Note: the PDK is modified. The flow below ran on IHP SG13G2 with a modified .lib file, in which the cells' delays, pin capacitances and power were randomly rescaled. The results are therefore not those of the original IHP SG13G2. The other PDK files (.lef, .gds, wire RC) are unchanged.

$ cat config.mk
export PLATFORM = ihp-sg13g2
export DESIGN_NAME = simon_btn_debounce
export DESIGN_NICKNAME = d
export VERILOG_FILES = /design/src/rtl/simon_btn_debounce.sv
export SDC_FILE = /design/constraint.sdc
export NUM_CORES = 1
export LEC_CHECK = 0
export BUFFER_PORTS_ARGS = -buffer_cell sg13g2_buf_2
export CORE_MARGIN = 25
export CORE_UTILIZATION = 60
export CTS_CLUSTER_SIZE = 7
export DETAILED_ROUTE_END_ITERATION = 8
export LIB_FILES = /design/modified/sg13g2_stdcell_typ_1p20V_25C.lib
export PLACE_DENSITY = 0.84
export SETUP_SLACK_MARGIN = 0.2
export SLEW_MARGIN = 0
export SYNTH_ARGS = -nofsm -noshare
export SYNTH_HDL_FRONTEND = slang
export SYNTH_SLANG_ARGS = --single-unit
$ cat constraint.sdc
create_clock -name clk -period 2.5 [get_ports clk]
set_input_delay 0.25 -clock clk [delete_from_list [all_inputs] [get_ports clk]]
set_output_delay 0.25 -clock clk [all_outputs]
set_load 0.03 [all_outputs]
$ cat src/rtl/simon_btn_debounce.sv
// simon_btn_debounce
//
// This block conditions the simon push-buttons before they reach the game core.
// Each raw pin is synchronised into the clock domain and then debounced. A button
// changes level only after it has stayed at the new value for DEBOUNCE_MS
// consecutive milliseconds. The millisecond timebase comes from ticks_per_milli,
// which is the same value the core uses.
//
// The core receives clean levels and one-cycle press/release events. A press event
// is reported only for a lone button, so a chord never counts as several presses.
//
// Ports:
//   clk             system clock, single domain
//   rst             synchronous, active-high reset
//   ticks_per_milli clk cycles per millisecond (quasi-static; 0 or 1 = every cycle)
//   btn_raw         raw asynchronous active-high button pins
//   btn_level       debounced button levels (registered)
//   btn_press       one-cycle press event, lone button only (registered)
//   btn_release     one-cycle release event (registered)
//   any_pressed     OR of btn_level
//   milli_tick      one-cycle pulse per millisecond (registered)

module simon_btn_debounce #(
  parameter int NUM_BTN     = 4,
  parameter int DEBOUNCE_MS = 10,
  parameter int TICKS_W     = 8
) (
  input  logic               clk,
  input  logic               rst,
  input  logic [TICKS_W-1:0] ticks_per_milli,
  input  logic [NUM_BTN-1:0] btn_raw,
  output logic [NUM_BTN-1:0] btn_level,
  output logic [NUM_BTN-1:0] btn_press,
  output logic [NUM_BTN-1:0] btn_release,
  output logic               any_pressed,
  output logic               milli_tick
);

  localparam int CNT_W = (DEBOUNCE_MS < 1) ? 1 : $clog2(DEBOUNCE_MS + 1);
  localparam logic [CNT_W-1:0] CNT_LAST = CNT_W'(DEBOUNCE_MS - 1);

  logic [TICKS_W-1:0] pc;
  logic               pc_wrap;

  logic [NUM_BTN-1:0] sync_meta;
  logic [NUM_BTN-1:0] sync;

  logic [CNT_W-1:0]   cnt      [NUM_BTN];
  logic [CNT_W-1:0]   cnt_next [NUM_BTN];
  logic [NUM_BTN-1:0] level_next;
  logic [NUM_BTN-1:0] press_next;
  logic [NUM_BTN-1:0] release_next;

  // The comparison is pc+1 >= ticks_per_milli, done one bit wider. This form is
  // equivalent to pc >= ticks_per_milli-1 but cannot underflow when
  // ticks_per_milli is 0, so settings of 0 and 1 both tick on every cycle.
  assign pc_wrap = ({1'b0, pc} + {{TICKS_W{1'b0}}, 1'b1}) >= {1'b0, ticks_per_milli};

  // Millisecond prescaler. Because the test is ">=", a runtime decrease of
  // ticks_per_milli below the current count wraps and ticks on the next edge.
  always_ff @(posedge clk) begin
    if (rst) begin
      pc         <= '0;
      milli_tick <= 1'b0;
    end else begin
      milli_tick <= pc_wrap;
      pc         <= pc_wrap ? '0 : pc + TICKS_W'(1);
    end
  end

  // Two-flop synchroniser for the asynchronous pins.
  always_ff @(posedge clk) begin
    if (rst) begin
      sync_meta <= '0;
      sync      <= '0;
    end else begin
      sync_meta <= btn_raw;
      sync      <= sync_meta;
    end
  end

  // Debounce qualification, independent for each button. Any cycle in which
  // the synchronised pin agrees with the current level restarts the count, so
  // only an uninterrupted run of DEBOUNCE_MS ticks flips the level.
  // Press events are reported only for a lone button: the previous levels must
  // be all-zero and the new levels exactly one-hot at that bit. This suppresses
  // both kinds of chord: a press while another button is held, and simultaneous
  // presses.
  always_comb begin
    level_next = btn_level;
    for (int i = 0; i < NUM_BTN; i++) begin
      cnt_next[i] = cnt[i];
      if (sync[i] == btn_level[i]) begin
        cnt_next[i] = '0;
      end else if (milli_tick) begin
        if (cnt[i] == CNT_LAST) begin
          level_next[i] = ~btn_level[i];
          cnt_next[i]   = '0;
        end else begin
          cnt_next[i] = cnt[i] + CNT_W'(1);
        end
      end
    end

    release_next = btn_level & ~level_next;
    press_next   = '0;
    for (int i = 0; i < NUM_BTN; i++) begin
      press_next[i] = (btn_level == '0) && (level_next == (NUM_BTN'(1) << i));
    end
  end

  // Level, event and counter registers. The events are registered together with
  // the level, so each event appears in the same cycle as the level change.
  always_ff @(posedge clk) begin
    if (rst) begin
      btn_level   <= '0;
      btn_press   <= '0;
      btn_release <= '0;
      for (int i = 0; i < NUM_BTN; i++) begin
        cnt[i] <= '0;
      end
    end else begin
      btn_level   <= level_next;
      btn_press   <= press_next;
      btn_release <= release_next;
      for (int i = 0; i < NUM_BTN; i++) begin
        cnt[i] <= cnt_next[i];
      end
    end
  end

  assign any_pressed = |btn_level;

endmodule

$ cat ihp-sg13g2_excerpts/config.mk
# Excerpt of ihp-sg13g2/config.mk
# The design's config.mk overrides what is set with ?=.
export DONT_USE_CELLS += \
sg13g2_lgcp_1 \
sg13g2_sighold \
sg13g2_slgcp_1 \
sg13g2_dfrbp_2
export CORE_MARGIN ?= 17.5
export PLACE_DENSITY ?= 0.65
export MIN_ROUTING_LAYER    ?= Metal2
export MAX_ROUTING_LAYER    ?= Metal5
$ cat ihp-sg13g2_excerpts/tech.lef
# Excerpt of ihp-sg13g2/lef/sg13g2_tech.lef
LAYER Metal1
  TYPE ROUTING ;
  DIRECTION HORIZONTAL ;
  PITCH 0.42 ;
  WIDTH 0.16 ;
END Metal1
LAYER Metal2
  TYPE ROUTING ;
  DIRECTION VERTICAL ;
  PITCH 0.48 ;
  WIDTH 0.20 ;
END Metal2
LAYER Metal3
  TYPE ROUTING ;
  DIRECTION HORIZONTAL ;
  PITCH 0.42 ;
  WIDTH 0.20 ;
END Metal3
LAYER Metal4
  TYPE ROUTING ;
  DIRECTION VERTICAL ;
  PITCH 0.48 ;
  WIDTH 0.20 ;
END Metal4
LAYER Metal5
  TYPE ROUTING ;
  DIRECTION HORIZONTAL ;
  PITCH 0.42 ;
  WIDTH 0.20 ;
END Metal5
# Excerpt of ihp-sg13g2/lef/sg13g2_stdcell.lef
SITE CoreSite
  CLASS CORE ;
  SIZE 0.48 BY 3.78 ;
END CoreSite
$ cat ihp-sg13g2_excerpts/setRC.tcl
# Excerpt of ihp-sg13g2/setRC.tcl
# Resistance in kohm and capacitance in pF, per um of wire. Final timing uses extracted values instead.
set_layer_rc -layer Metal2 -resistance 2.53519E-03 -capacitance 1.69121E-04
set_layer_rc -layer Metal3 -resistance 1.54329E-03 -capacitance 1.82832E-04
set_layer_rc -layer Metal4 -resistance 6.31424E-04 -capacitance 1.66454E-04
set_layer_rc -layer Metal5 -resistance 6.84051E-04 -capacitance 8.57431E-05
set_wire_rc -signal -resistance 2.07259E-03 -capacitance 1.73072E-04
set_wire_rc -clock -resistance 2.48603E-03 -capacitance 1.44812E-04
$ cat ihp-sg13g2_excerpts/modified/cells.lib
/* Modified .lib (not the original IHP SG13G2 values) */
/* Excerpt of the modified library that the flow read. Cells: for some kinds of gate, the type with
   the most instances after synthesis of run 1. It also covers part of the worst setup path after
   synthesis of run 1. Delay tables are given for some arcs of that path, cut to the rows and
   columns near its slews and loads. Where several tables fit an arc's edges, the slowest sets its
   delay; tables that set no delay on this path are left out. Further tables are examples, with
   their first few index points only. Everything else is left out. */
/* /design/modified/sg13g2_stdcell_typ_1p20V_25C.lib (modified) */
library (sg13g2_stdcell_typ_1p20V_25C) {
  delay_model : table_lookup;
  capacitive_load_unit (1,pf);
  leakage_power_unit : "1pW";
  time_unit : "1ns";
  voltage_unit : "1V";
  nom_voltage : 1.2;
  power_lut_template (POWER_7x7ds1) {
    variable_1 : input_transition_time;
    variable_2 : total_output_net_capacitance;
  }
  lu_table_template (TIMING_DELAY_7x7ds1) {
    variable_1 : input_net_transition;
    variable_2 : total_output_net_capacitance;
  }
  power_lut_template (passive_POWER_7x1ds1) {
    variable_1 : input_transition_time;
  }
  cell (sg13g2_a21oi_1) {
    area : 9.072;
    cell_leakage_power : 81.2787;
    pin (Y) {
      direction : "output";
      function : "!((A1*A2)+B1)";
      max_capacitance : 0.3;
      timing () {
        related_pin : "A1";
        timing_sense : negative_unate;
        timing_type : combinational;
        cell_rise (TIMING_DELAY_7x7ds1) {
          index_1 ("0.0186, 0.0966, 0.174");
          index_2 ("0.001, 0.0234, 0.039");
          values ( \
            "0.0262697, 0.100074, 0.150492", \
            "0.0406828, 0.118251, 0.168907", \
            "0.0485725, 0.133533, 0.184834" \
          );
        }
      }
      internal_power () {
        related_pin : "B1";
        rise_power (POWER_7x7ds1) {
          index_1 ("0.0186, 0.0966");
          index_2 ("0.001, 0.0234, 0.039");
          values ( \
            "0.00251345, 0.00301494, 0.00296867", \
            "0.00244683, 0.00273601, 0.00278984" \
          );
        }
      }
    }
    pin (A1) {
      direction : "input";
      capacitance : 0.00244128;
    }
    pin (A2) {
      direction : "input";
      capacitance : 0.00247009;
    }
    pin (B1) {
      direction : "input";
      capacitance : 0.00233141;
    }
  }
  cell (sg13g2_and2_1) {
    area : 9.072;
    pin (X) {
      direction : "output";
      function : "(A*B)";
      max_capacitance : 0.3;
      timing () {
        related_pin : "B";
        timing_sense : positive_unate;
        timing_type : combinational;
        cell_rise (TIMING_DELAY_7x7ds1) {
          index_1 ("0.0186, 0.0966");
          index_2 ("0.001, 0.0234");
          values ( \
            "0.0609434, 0.120148", \
            "0.0875325, 0.147416" \
          );
        }
      }
    }
    pin (A) {
      direction : "input";
      capacitance : 0.00282224;
    }
    pin (B) {
      direction : "input";
      capacitance : 0.00281509;
    }
  }
  cell (sg13g2_and3_1) {
    area : 12.7008;
    cell_leakage_power : 133.462;
    pin (X) {
      direction : "output";
      function : "(A*B*C)";
      max_capacitance : 0.3;
    }
    pin (A) {
      direction : "input";
      capacitance : 0.00281465;
    }
    pin (B) {
      direction : "input";
      capacitance : 0.002791;
    }
    pin (C) {
      direction : "input";
      capacitance : 0.00279995;
    }
  }
  cell (sg13g2_buf_4) {
    area : 14.5152;
    cell_leakage_power : 212.533;
    pin (X) {
      direction : "output";
      function : "A";
      max_capacitance : 1.2;
    }
    pin (A) {
      direction : "input";
      capacitance : 0.00425747;
    }
  }
  cell (sg13g2_buf_8) {
    area : 23.5872;
    pin (X) {
      direction : "output";
      function : "A";
      max_capacitance : 2.4;
      timing () {
        related_pin : "A";
        timing_sense : positive_unate;
        timing_type : combinational;
        cell_rise (TIMING_DELAY_7x7ds1) {
          index_1 ("0.0966, 0.174, 0.3294");
          index_2 ("0.001, 0.1872, 0.312");
          values ( \
            "0.0833739, 0.149249, 0.188158", \
            "0.105266, 0.172888, 0.211713", \
            "0.136921, 0.208515, 0.247027" \
          );
        }
      }
    }
    pin (A) {
      direction : "input";
      capacitance : 0.00985065;
    }
  }
  cell (sg13g2_dfrbpq_1) {
    area : 48.9888;
    cell_leakage_power : 387.992;
    pin (Q) {
      direction : "output";
      function : "IQ";
      max_capacitance : 0.3;
      timing () {
        related_pin : "CLK";
        timing_sense : non_unate;
        timing_type : rising_edge;
        cell_rise (TIMING_DELAY_7x7ds1) {
          index_1 ("0.0186, 0.0966");
          index_2 ("0.039, 0.0648");
          values ( \
            "0.243682, 0.309803", \
            "0.278883, 0.344674" \
          );
        }
      }
    }
    pin (CLK) {
      direction : "input";
      capacitance : 0.00224344;
      internal_power () {
        rise_power (passive_POWER_7x1ds1) {
          index_1 ("0.0186, 0.0966");
          values ( \
            "0.00894791, 0.00863501" \
          );
        }
      }
    }
    pin (D) {
      direction : "input";
      capacitance : 0.00114989;
    }
    pin (RESET_B) {
      direction : "input";
      capacitance : 0.00412019;
    }
    ff (IQ,IQN) {
      clear : "RESET_B'";
      clocked_on : "CLK";
      next_state : "D";
    }
  }
  cell (sg13g2_inv_1) {
    area : 5.4432;
    cell_leakage_power : 77.4939;
    pin (Y) {
      direction : "output";
      function : "!(A)";
      max_capacitance : 0.3;
      timing () {
        related_pin : "A";
        timing_sense : negative_unate;
        timing_type : combinational;
        cell_rise (TIMING_DELAY_7x7ds1) {
          index_1 ("0.0186, 0.0966, 0.174");
          index_2 ("0.001, 0.0234");
          values ( \
            "0.0166574, 0.0687665", \
            "0.0322651, 0.103177", \
            "0.040062, 0.130434" \
          );
        }
      }
    }
    pin (A) {
      direction : "input";
      capacitance : 0.00243733;
    }
  }
  cell (sg13g2_mux2_1) {
    area : 18.144;
    cell_leakage_power : 209.388;
    pin (X) {
      direction : "output";
      function : "(!S*A0)+(S*A1)";
      max_capacitance : 0.3;
      timing () {
        related_pin : "S";
        timing_sense : negative_unate;
        timing_type : combinational;
        when : "(A0 * !A1)";
        cell_fall (TIMING_DELAY_7x7ds1) {
          index_1 ("0.0966, 0.174");
          index_2 ("0.001, 0.0234");
          values ( \
            "0.156513, 0.216577", \
            "0.175872, 0.235829" \
          );
        }
      }
    }
    pin (A0) {
      direction : "input";
      capacitance : 0.0030308;
    }
    pin (A1) {
      direction : "input";
      capacitance : 0.00314422;
    }
    pin (S) {
      direction : "input";
      capacitance : 0.00550484;
    }
  }
  cell (sg13g2_nand2_1) {
    area : 7.2576;
    cell_leakage_power : 85.3079;
    pin (Y) {
      direction : "output";
      function : "!(A*B)";
      max_capacitance : 0.3;
      timing () {
        related_pin : "A";
        timing_sense : negative_unate;
        timing_type : combinational;
        cell_fall (TIMING_DELAY_7x7ds1) {
          index_1 ("0.0186, 0.0966, 0.174");
          index_2 ("0.001, 0.0234");
          values ( \
            "0.0250239, 0.103038", \
            "0.0439329, 0.137447", \
            "0.0545913, 0.166994" \
          );
        }
      }
    }
    pin (A) {
      direction : "input";
      capacitance : 0.00320338;
    }
    pin (B) {
      direction : "input";
      capacitance : 0.00330571;
    }
  }
  cell (sg13g2_nor2_1) {
    area : 7.2576;
    cell_leakage_power : 85.4112;
    pin (Y) {
      direction : "output";
      function : "!(A+B)";
      max_capacitance : 0.3;
      internal_power () {
        related_pin : "B";
        rise_power (POWER_7x7ds1) {
          index_1 ("0.0186, 0.0966, 0.174");
          index_2 ("0.001, 0.0234, 0.039");
          values ( \
            "0.00152439, 0.00180951, 0.00181122", \
            "0.00146746, 0.00163666, 0.0016609", \
            "0.00157262, 0.00162156, 0.00163455" \
          );
        }
      }
    }
    pin (A) {
      direction : "input";
      capacitance : 0.00252376;
    }
    pin (B) {
      direction : "input";
      capacitance : 0.00242282;
    }
  }
  cell (sg13g2_nor3_1) {
    area : 9.072;
    pin (Y) {
      direction : "output";
      function : "!(A+B+C)";
      max_capacitance : 0.3;
      timing () {
        related_pin : "C";
        timing_sense : negative_unate;
        timing_type : combinational;
        cell_rise (TIMING_DELAY_7x7ds1) {
          index_1 ("0.0186, 0.0966");
          index_2 ("0.001, 0.0234");
          values ( \
            "0.0450754, 0.20984", \
            "0.065541, 0.233962" \
          );
        }
      }
    }
    pin (A) {
      direction : "input";
      capacitance : 0.00249911;
    }
    pin (B) {
      direction : "input";
      capacitance : 0.00250848;
    }
    pin (C) {
      direction : "input";
      capacitance : 0.00240597;
    }
  }
  cell (sg13g2_nor4_1) {
    area : 10.8864;
    pin (Y) {
      direction : "output";
      function : "!(A+B+C+D)";
      max_capacitance : 0.3;
      timing () {
        related_pin : "D";
        timing_sense : negative_unate;
        timing_type : combinational;
        cell_rise (TIMING_DELAY_7x7ds1) {
          index_1 ("0.0186, 0.0966");
          index_2 ("0.001, 0.0234");
          values ( \
            "0.0584516, 0.279361", \
            "0.0785071, 0.300251" \
          );
        }
      }
    }
    pin (A) {
      direction : "input";
      capacitance : 0.002479;
    }
    pin (B) {
      direction : "input";
      capacitance : 0.00249249;
    }
    pin (C) {
      direction : "input";
      capacitance : 0.00246703;
    }
    pin (D) {
      direction : "input";
      capacitance : 0.00235105;
    }
  }
  cell (sg13g2_o21ai_1) {
    area : 9.072;
    cell_leakage_power : 132.972;
    pin (Y) {
      direction : "output";
      function : "!((A1+A2)*B1)";
      max_capacitance : 0.3;
      timing () {
        related_pin : "A1";
        timing_sense : negative_unate;
        timing_type : combinational;
        cell_rise (TIMING_DELAY_7x7ds1) {
          index_1 ("0.0186, 0.0966");
          index_2 ("0.001, 0.0234, 0.039");
          values ( \
            "0.0701836, 0.234808, 0.347533", \
            "0.100116, 0.268834, 0.381856" \
          );
        }
      }
    }
    pin (A1) {
      direction : "input";
      capacitance : 0.00313554;
    }
    pin (A2) {
      direction : "input";
      capacitance : 0.00310676;
    }
    pin (B1) {
      direction : "input";
      capacitance : 0.00298496;
    }
  }
  cell (sg13g2_or4_1) {
    area : 14.5152;
    cell_leakage_power : 155.136;
    pin (X) {
      direction : "output";
      function : "(A+B+C+D)";
      max_capacitance : 0.3;
      timing () {
        related_pin : "A";
        timing_sense : positive_unate;
        timing_type : combinational;
        cell_rise (TIMING_DELAY_7x7ds1) {
          index_1 ("0.0186, 0.0966, 0.174");
          index_2 ("0.001, 0.0234");
          values ( \
            "0.049987, 0.101521", \
            "0.0818662, 0.133287", \
            "0.103895, 0.15623" \
          );
        }
      }
    }
    pin (A) {
      direction : "input";
      capacitance : 0.0020444;
    }
    pin (B) {
      direction : "input";
      capacitance : 0.00197275;
    }
    pin (C) {
      direction : "input";
      capacitance : 0.00194687;
    }
    pin (D) {
      direction : "input";
      capacitance : 0.00188201;
    }
  }
  cell (sg13g2_tiehi) {
    area : 7.2576;
    cell_leakage_power : 73.1633;
    pin (L_HI) {
      direction : "output";
      function : "1";
    }
  }
  cell (sg13g2_xnor2_1) {
    area : 14.5152;
    cell_leakage_power : 163.604;
    pin (Y) {
      direction : "output";
      function : "!(A^B)";
      max_capacitance : 0.3;
      timing () {
        related_pin : "A";
        timing_sense : non_unate;
        timing_type : combinational;
        cell_rise (TIMING_DELAY_7x7ds1) {
          index_1 ("0.0186, 0.0966, 0.174");
          index_2 ("0.001, 0.0234, 0.039");
          values ( \
            "0.0516763, 0.177094, 0.26253", \
            "0.0778409, 0.207654, 0.293435", \
            "0.0940948, 0.234049, 0.320571" \
          );
        }
      }
    }
    pin (A) {
      direction : "input";
      capacitance : 0.004385;
    }
    pin (B) {
      direction : "input";
      capacitance : 0.00396888;
    }
  }
}
The following results are with the modified .lib, not the original.
Yosys cells after proc, flatten, opt, wreduce, memory -nomap -nowiden
Memory sizes are Yosys's and may differ from the RTL's.
Cells that the tools add are included.
Widths: inputs -> output; s select.
{ "word_totals": {"register_bits": 29, "latch_bits": 0, "ramBits": 16, "rom_bits": 0, "in_bits": 14, "output_inout_bits": 14, "mem_count": 1} }
{ "op_classes": {"n_addsub": 6, "mul": 0, "n_div": 0, "magnitude_cmp": 1, "n_eq_ne": 12, "shift": 0, "muxes": 31, "n_bitwise": 10, "reduce_logical": 7} }
{ "memory_table": {"columns": ["name", "depth", "word_bits", "read_ports", "rd_ports_with_merged_regs", "write_ports", "line_no", "text"], "rows": [
  ["cnt", 4, 4, 4, 0, 4, "48", "logic [CNT_W-1:0] cnt [NUM_BTN];"]
]} }
{ "ops": {"columns": ["op", "n"], "rows": [
  ["$mux 4", 16],
  ["$eq 4x4->1 const B", 5],
  ["$add 4x1->4 const B", 4],
  ["$mux 1", 15],
  ["$add 8x1->9 const B", 1],
  ["$ge 9x8->1", 1],
  ["$add 8x1->8 const B", 1],
  ["$and 4x4->4", 1],
  ["$eq 1x1->1", 4],
  ["$eq 4x1->1 const B", 1],
  ["$eq 4x2->1 const B", 1],
  ["$eq 4x3->1 const B", 1],
  ["$logic_and 1x1->1", 4],
  ["$logic_not 4->1", 1],
  ["$not 1->1", 4],
  ["$not 4->4", 1],
  ["$or 1x1->1", 4],
  ["$reduce_or 4->1", 1],
  ["$reduce_or 2->1", 1]
]} }

Depth between registers and ports, before layout
Gate-level depths: netlist of run 1.
{ "logic_depth": {"depth_word": 6, "ltp_mapped": 7, "depth_no_buf": 6} }

Worst setup path before layout of run 1
OpenSTA, ideal clock, no wires.
{ "synth_path": {"path_type": "reg2reg", "startpoint": "register milli_tick", "endpoint": "register btn_press[3]", "t_arrival_ps": 921, "t_required_ps": 2394, "setup_slack_ps": 1473, "path_stages_with_launch": 7, "period_less_slack_ps": 1027, "cell_sequence": "dfrbpq_1 -> buf_8 -> nand2_1 -> nor4_1 -> mux2_1 -> nor3_1 -> and2_1"} }
{ "synth_via": {"elab_chain_cells": 4} }
{ "synth_lines": {"columns": ["item", "line_no", "text"], "rows": [
  ["from (decl)", "36", "output logic milli_tick"],
  ["from (signal assigned)", "66", "milli_tick <= pc_wrap;"],
  ["$mux 1", "95", "end else if (milli_tick) begin"],
  ["$mux 1", "93", "if (sync[i] == btn_level[i]) begin"],
  ["$eq 4x4->1 (*)", "108", "press_next[i] = (btn_level == '0) && (level_next == (NUM_BTN'(1) << i));"],
  ["$logic_and 1x1->1 (*)", "108", null],
  ["to (signal assigned)", "124", "btn_press <= press_next;"],
  ["to (decl)", "33", "output logic [NUM_BTN-1:0] btn_press,"]
]} }
Mark *: on every way between the ends. The rest lies on a longest branch, timed or not.
A chain may end at the register's enable or synchronous reset.

Worst setup path after layout of run 1
Ends and elaborated chain as after synthesis.

The excerpt's cells in the synthesized netlist of run 1
{ "synth_cells_by_type": {"columns": ["cell_type", "n", "area_um2"], "rows": [
  ["dfrbpq_1", 45, 2204.5],
  ["nor2_1", 31, 225.0],
  ["a21oi_1", 23, 208.7],
  ["nor3_1", 18, 163.3],
  ["nand2_1", 16, 116.1],
  ["o21ai_1", 14, 127.0],
  ["inv_1", 14, 76.2],
  ["xnor2_1", 10, 145.2],
  ["nor4_1", 6, 65.3],
  ["and3_1", 5, 63.5],
  ["mux2_1", 3, 54.4],
  ["and2_1", 3, 27.2],
  ["buf_4", 2, 29.0],
  ["buf_8", 1, 23.6],
  ["or4_1", 1, 14.5],
  ["tiehi", 1, 7.3],
  ["types not in the excerpt (13)", 56, 622.3],
  ["all cells", 249, 4173.1]
]} }

Slew, load and delay along the worst setup path after synthesis of run 1
OpenSTA, ideal clock, no wires.
{ "synth_path_start": {"path_type": "reg2reg", "launch_clock_arrival_ns": 0.0000} }
{ "synth_arcs": {"columns": ["cell_type", "arc", "edges", "input_slew_ns", "fanout", "load_pF", "cell_delay_ns"], "rows": [
  ["dfrbpq_1", "CLK to Q", "rise to rise", 0.0000, 4, 0.0465, 0.2546],
  ["buf_8", "A to X", "rise to rise", 0.1801, 10, 0.0371, 0.1196],
  ["nand2_1", "A to Y", "rise to fall", 0.0346, 4, 0.0103, 0.0625],
  ["nor4_1", "D to Y", "fall to rise", 0.0595, 2, 0.0084, 0.1420],
  ["mux2_1", "S to X", "rise to fall", 0.1664, 4, 0.0097, 0.1973],
  ["nor3_1", "C to Y", "fall to rise", 0.0513, 1, 0.0029, 0.0676],
  ["and2_1", "B to X", "rise to rise", 0.0662, 1, 0.0011, 0.0775]
]} }
{ "synth_path_end": {"t_arrival_ns": 0.9211, "t_required_ns": 2.3943, "setup_slack_ns": 1.4732} }

The following results are with the modified .lib, not the original.
==> flow_metrics.py, run 1 <==
metrics = {
    "worst_hold_path": {
        "hold_depth": 2,
        "min_path_type": "in2reg",
    },
    "logic_synthesis": {
        "synth_area_leader_cell": "dfrbpq_1",
        "yosysWarnings": 1,
        "syn_inst": 249,
        "synthTopCellsByCount": "45 x dfrbpq_1, 31 x nor2_1, 23 x a21oi_1",
        "synthTopCellsByArea": "dfrbpq_1 53%, nor2_1 5.4%, a21oi_1 5.0%",
        "ys_seq_elements": 45,
        "synth_area_sq_um": 4173,
        "syn_area_per_cell_sq_um": 16.76,
        "yosysUniqueCellTypes": 29,
        "ys_seq_area_share_pct": 52.83,
        "yosysTopAreaCellShare_pct": 52.83,
        "synth.most_common_cell": "dfrbpq_1",
        "dominantRegCellSynth": "dfrbpq_1",
    },
    "timing": {
        "max_freq_ghz": 0.8879,
        "timing.final.max_slew_violations": 0,
        "hold_violations": 0,
        "rsz0062_at_grt": "false",
        "finClkSkew_ns": 0.004728,
        "worst_pin_slew_ns": 0.2165,
        "relSlewSlack_pct": 91.36,
        "drv_fanout": 0,
        "fin_tns_setup_ns": 0,
        "setup_viol": 0,
        "whs_ns": 0.1793,
        "final.setup.worst_slack_ns": 1.374,
        "min_period_ns": 1.126,
        "period_share_pct": 45.05,
    },
    "layout": {
        "syn2layout_area_growth_pct": 16.83,
        "drive_gt1_share_pct": 11.34,
        "finish.instance_area_sq_um": 4875,
        "n_antenna_cell": 0,
        "final_util_pct": 74.39,
        "nNetsFinal": 348,
        "instances_no_fill": 335,
    },
    "detailed_routing": {
        "wl_um": 6564,
        "drtIter0Drc": 135,
        "drt-metal2-wl_um": 3752,
        "viasPerCell": 5.436,
        "top_layer_used": "Metal5",
        "dr.pass1.iters": 4,
        "drcViolationCount": 0,
        "antenna_left": 0,
        "routed-wl-metal4_um": 175,
        "wl_metal3_um": 2631,
        "wire_per_inst_um": 19.59,
        "vias": 1821,
    },
    "global_routing": {
        "grt_start_max_net_pins": 9,
        "track_usage_pct": 5.362,
        "antenna_found_initial": 0,
        "grt_pass1_vias": 1816,
        "grt_first_pass_wirelength_um": 10810,
        "grt_overflow": 0,
    },
    "clocking": {
        "clk_pin_slew_worst_paths_ns": 0.03,
        "clock_path_buffers": 2,
        "cts_setup_buffers": 0,
        "clk_latency_ns": 0.20,
        "post_cts_resized": 0,
        "cts-hold-fix-buffers": 0,
        "ctsHtreeMaxLevel": 3,
        "ctsRootBufferMaster": "buf_4",
        "cts_tree": "done",
        "cts_sinks": 45,
        "cts_buffers": 9,
    },
    "critical_path": {
        "critPathSlowestCell": "dfrbpq_1",
        "start_kind": "flop",
        "path_cells": "nand2_1, nor4_1, mux2_1, nor3_1, and2_1",
        "endpoint_kind": "flop",
        "worst-path-max-fanout": 8,
        "worst_ep_required_time_ns": 2.59,
        "cpPeakStageDelay_ns": 0.26,
        "cp.arrival_ns": 1.22,
        "r2r_cells": 5,
        "crit_type": "reg2reg",
    },
    "placed_design": {
        "port_buffers": 27,
        "placed_area_sq_um": 4728,
        "placed_cells": 323,
        "gp_congestion": 0.4784,
        "dpl.hpwl_um": 5285,
        "pre_cts_ws_ns": 1.400,
    },
    "pwr": {
        "powerDensity_nw_per_um2": 255.7,
        "ir_drop_mv": 2.290,
        "power.leakage_nw": 136.1,
        "p_total_mw": 1.247,
    },
    "floorplan": {
        "tap_cells": 0,
        "dieArea_sq_um": 17790,
        "core-area_sq_um": 6554,
        "die_h_um": 133.4,
        "pin_count": 28,
        "initial_core_util_pct": 63.68,
        "die_w_um": 133.4,
        "rows": 21,
    },
    "run": {
        "cap_violations": 0,
    },
    "status": {
        "status": "completed",
    },
}
critical path: cells and delay by family (launching register included):
family,cells,cell delay (ns)
and+or+nand+nor,4,0.53
muxes,1,0.23
DFF,1,0.26
routing by layer:
metal | vias to the layer above | global-route usage (%)
Metal5 | - | 0
Metal3 | 41 | 7.920
Metal4 | 2 | 0
Metal1 | 1020 | -
Metal2 | 758 | 14.27
where the power goes:
group          internal [mW]  switching (mW)
clock                  0.155           0.136
combinational         0.0489          0.0639
sequential             0.819          0.0230
path summary, 6_finish.rpt:
check                     from            to  slack (ns)
setup / recovery    milli_tick  btn_press[3]        1.37
hold / removal      btn_raw[1]  sync_meta[1]        0.18
setup reg to reg    milli_tick  btn_press[3]        1.37
hold reg to reg   sync_meta[2]       sync[2]        0.23
cells in the final DEF, fill, tap and decap left out, types with 14 or more instances in the layout:
master	n
a21oi_1	23
nor2b_1	14
nand2_1	16
nor3_1	18
o21ai_1	14
tiehi	45
buf_2	27
inv_1	17
nor2_1	31
dfrbpq_1	45
registers in the layout, indices dropped and copies added (netlist names):
signal	flops
sync_meta	4
btn_release	4
milli_tick	1
pc	8
cnt	16
sync	4
btn_press	4
btn_level	4
layout make-up:
| type | instances | area [sq um] |
|---|---|---|
| clock buffer | 9 | 130.6 |
| clock inverter | 3 | 16.33 |
| fill | 296 | 1678 |
| inverter | 14 | 76.20 |
| multi-input combinational | 185 | 1825 |
| sequential | 45 | 2205 |
| tie | 45 | 326.6 |
| timing repair buffer | 34 | 295.7 |
cells by family (layout without fill, tap and decap cells):
kind of cell,after synthesis,count (layout),synth area share [%]
xor gates and xnor gates,18,18,6.261
AOI/OAI and AO/OA,47,47,11.26
buffers and inverters,18,60,3.261
and+or+nand+nor,117,117,24.91
muxes,3,3,1.304
DFF,45,45,52.83
other,1,45,0.1739
No activity file was read; power rests on OpenSTA's default activity.
==> run 2, diff against run 1 <==
Settings changed: CORE_UTILIZATION 60 to 52, PLACE_DENSITY 0.84 to 0.77.
Clock period 2.5 ns to 1 ns, I/O delays scaled along.
The following results are with the modified .lib, not the original.
==> flow_metrics.py, run 2 (same netlist as run 1, synthesis figures left out) <==
metrics = {
    "clocking": {
        "ctsHtreeMaxLevel": 3,
        "clk_latency_ns": 0.21,
        "clk_pin_slew_worst_paths_ns": 0.04,
        "cts_tree": "done",
        "ctsRootBufferMaster": "buf_4",
        "cts_sinks": 45,
        "clock_path_buffers": 2,
        "cts_buffers": 9,
    },
    "detailed_routing": {
        "wire_per_inst_um": 20.43,
        "routed-wl-metal4_um": 538,
        "dr.pass1.iters": 4,
        "wl_um": 7866,
        "antenna_left": 0,
        "drt-metal2-wl_um": 4131,
        "drcViolationCount": 0,
        "vias": 2119,
        "viasPerCell": 5.504,
        "wl_metal3_um": 3195,
        "drtIter0Drc": 187,
    },
    "timing": {
        "relSlewSlack_pct": 94.20,
        "min_period_ns": 0.9199,
        "rsz0062_at_grt": "true",
        "period_share_pct": 91.99,
        "max_freq_ghz": 1.087,
        "setup_viol": 0,
        "hold_violations": 0,
        "finClkSkew_ns": 0.006843,
        "worst_pin_slew_ns": 0.1454,
        "whs_ns": 0.02537,
        "timing.final.max_slew_violations": 0,
        "drv_fanout": 0,
    },
    "critical_path": {
        "crit_end": "btn_press[1]",
        "r2r_cells": 6,
        "rr_endpoint": "btn_press[1]",
        "reg2reg_from": "milli_tick",
        "crit_type": "reg2reg",
        "crit_start": "milli_tick",
        "worst-path-max-fanout": 5,
        "worst_ep_required_time_ns": 1.09,
        "endpoint_kind": "flop",
        "reg2reg_slack_ns": 0.08,
        "start_kind": "flop",
        "cp.arrival_ns": 1.01,
    },
    "floorplan": {
        "initial_core_util_pct": 54.05,
        "pin_count": 28,
        "die_w_um": 139.6,
        "rows": 23,
        "core-area_sq_um": 7720,
        "tap_cells": 0,
        "die_h_um": 139.6,
        "dieArea_sq_um": 19480,
    },
    "layout": {
        "final_common_cell": "tiehi",
        "top_register": "cnt",
        "final_cell_mix": "45 x tiehi, 44 x buf_1, 36 x dfrbpq_1",
        "final_util_pct": 71.49,
        "nNetsFinal": 394,
        "drive_gt1_share_pct": 24.16,
        "finish.instance_area_sq_um": 5519,
        "instances_no_fill": 385,
        "n_antenna_cell": 0,
        "top_regs": "cnt (16), pc (8)",
        "syn2layout_area_growth_pct": 32.26,
        "largest_register_ffs": 16,
    },
    "run": {
        "cap_violations": 0,
    },
    "status": {
        "status": "completed",
    },
    "global_routing": {
        "grt_pass1_vias": 1967,
        "antenna_found_initial": 0,
        "track_usage_pct": 5.553,
        "grt_start_max_net_pins": 9,
        "grt_first_pass_wirelength_um": 12120,
        "grt_overflow": 0,
    },
    "placed_design": {
        "port_buffers": 27,
        "placed_area_sq_um": 4883,
        "dpl.hpwl_um": 5338,
        "placed_cells": 329,
        "gp_congestion": 0.4933,
    },
    "worst_hold_path": {
        "min_path_type": "in2reg",
    },
    "pwr": {
        "p_total_mw": 3.264,
        "powerDensity_nw_per_um2": 591.3,
        "power.leakage_nw": 174.3,
        "ir_drop_mv": 5.455,
    },
}
## run 2: cell count changes in the layout (fill, tap and decap cells not counted), sizes merged
cell and change:
buf +45, dlygate4sd3 +1, inv +4
## run 2: cell type report
cell class                      count  area (sq um)
Multi-Input combinational cell    185          2039
Timing Repair Buffer               80         682.2
Inverter                           14         81.65
Sequential cell                    45          2221
Clock buffer                        9         130.6
Tie cell                           45         326.6
Fill cell                         380          2201
Clock inverter                      7         38.10
## run 2: worst max-delay path, cell delays in order (launching register included)
cell and delay (ns):
dfrbpq_2 0.21, buf_2 0.09, nand2_2 0.04, nor4_2 0.10, mux2_2 0.22, buf_2 0.08, nor3_2 0.07
## run 2: report_power, final
| part | total [mW] | switching [mW] | internal, mW |
|---|---|---|---|
| sequential | 2.10 | 0.0499 | 2.05 |
| clock | 0.788 | 0.386 | 0.402 |
| combinational | 0.371 | 0.202 | 0.169 |
## run 2: metrics by stage
stage	setup TNS, ns	worst slack [ns]
final	0	0.08008
after detailed placement	0	0.05383
after CTS	0	0.09577
after floorplan	0	0.09250
after global placement	0	0.07763
after global routing	-0.006618	-0.004671
## run 2: worst min-delay path by stage
stage                 start      endpoint  cells past startpoint
2_1_floorplan           rst  btn_level[0]                      1
3_3_place_gp   sync_meta[3]       sync[3]                      1
3_5_place_dp   sync_meta[3]       sync[3]                      1
4_1_cts          btn_raw[2]  sync_meta[2]                      2
5_1_grt          btn_raw[1]  sync_meta[1]                      2
6_report         btn_raw[1]  sync_meta[1]                      2
## run 2: metal layers
| metal | track usage, % | part of all wire [%] | vias to the layer above |
|---|---|---|---|
| Metal5 | 0 | 0 | - |
| Metal2 | 15.22 | 53 | 920 |
| Metal4 | 0 | 6.8 | 0 |
| Metal3 | 7.864 | 41 | 83 |
| Metal1 | - | - | 1116 |
## run 2: what timing repair did
item / CTS / global route
pin swaps: 13 / 14
hold buffers: 0 / 1
endpoints found under the setup margin: 18 / 19
gates resized for setup: 19 / 20
setup buffers: 24 / 15
endpoints found under the hold margin: 0 / 1
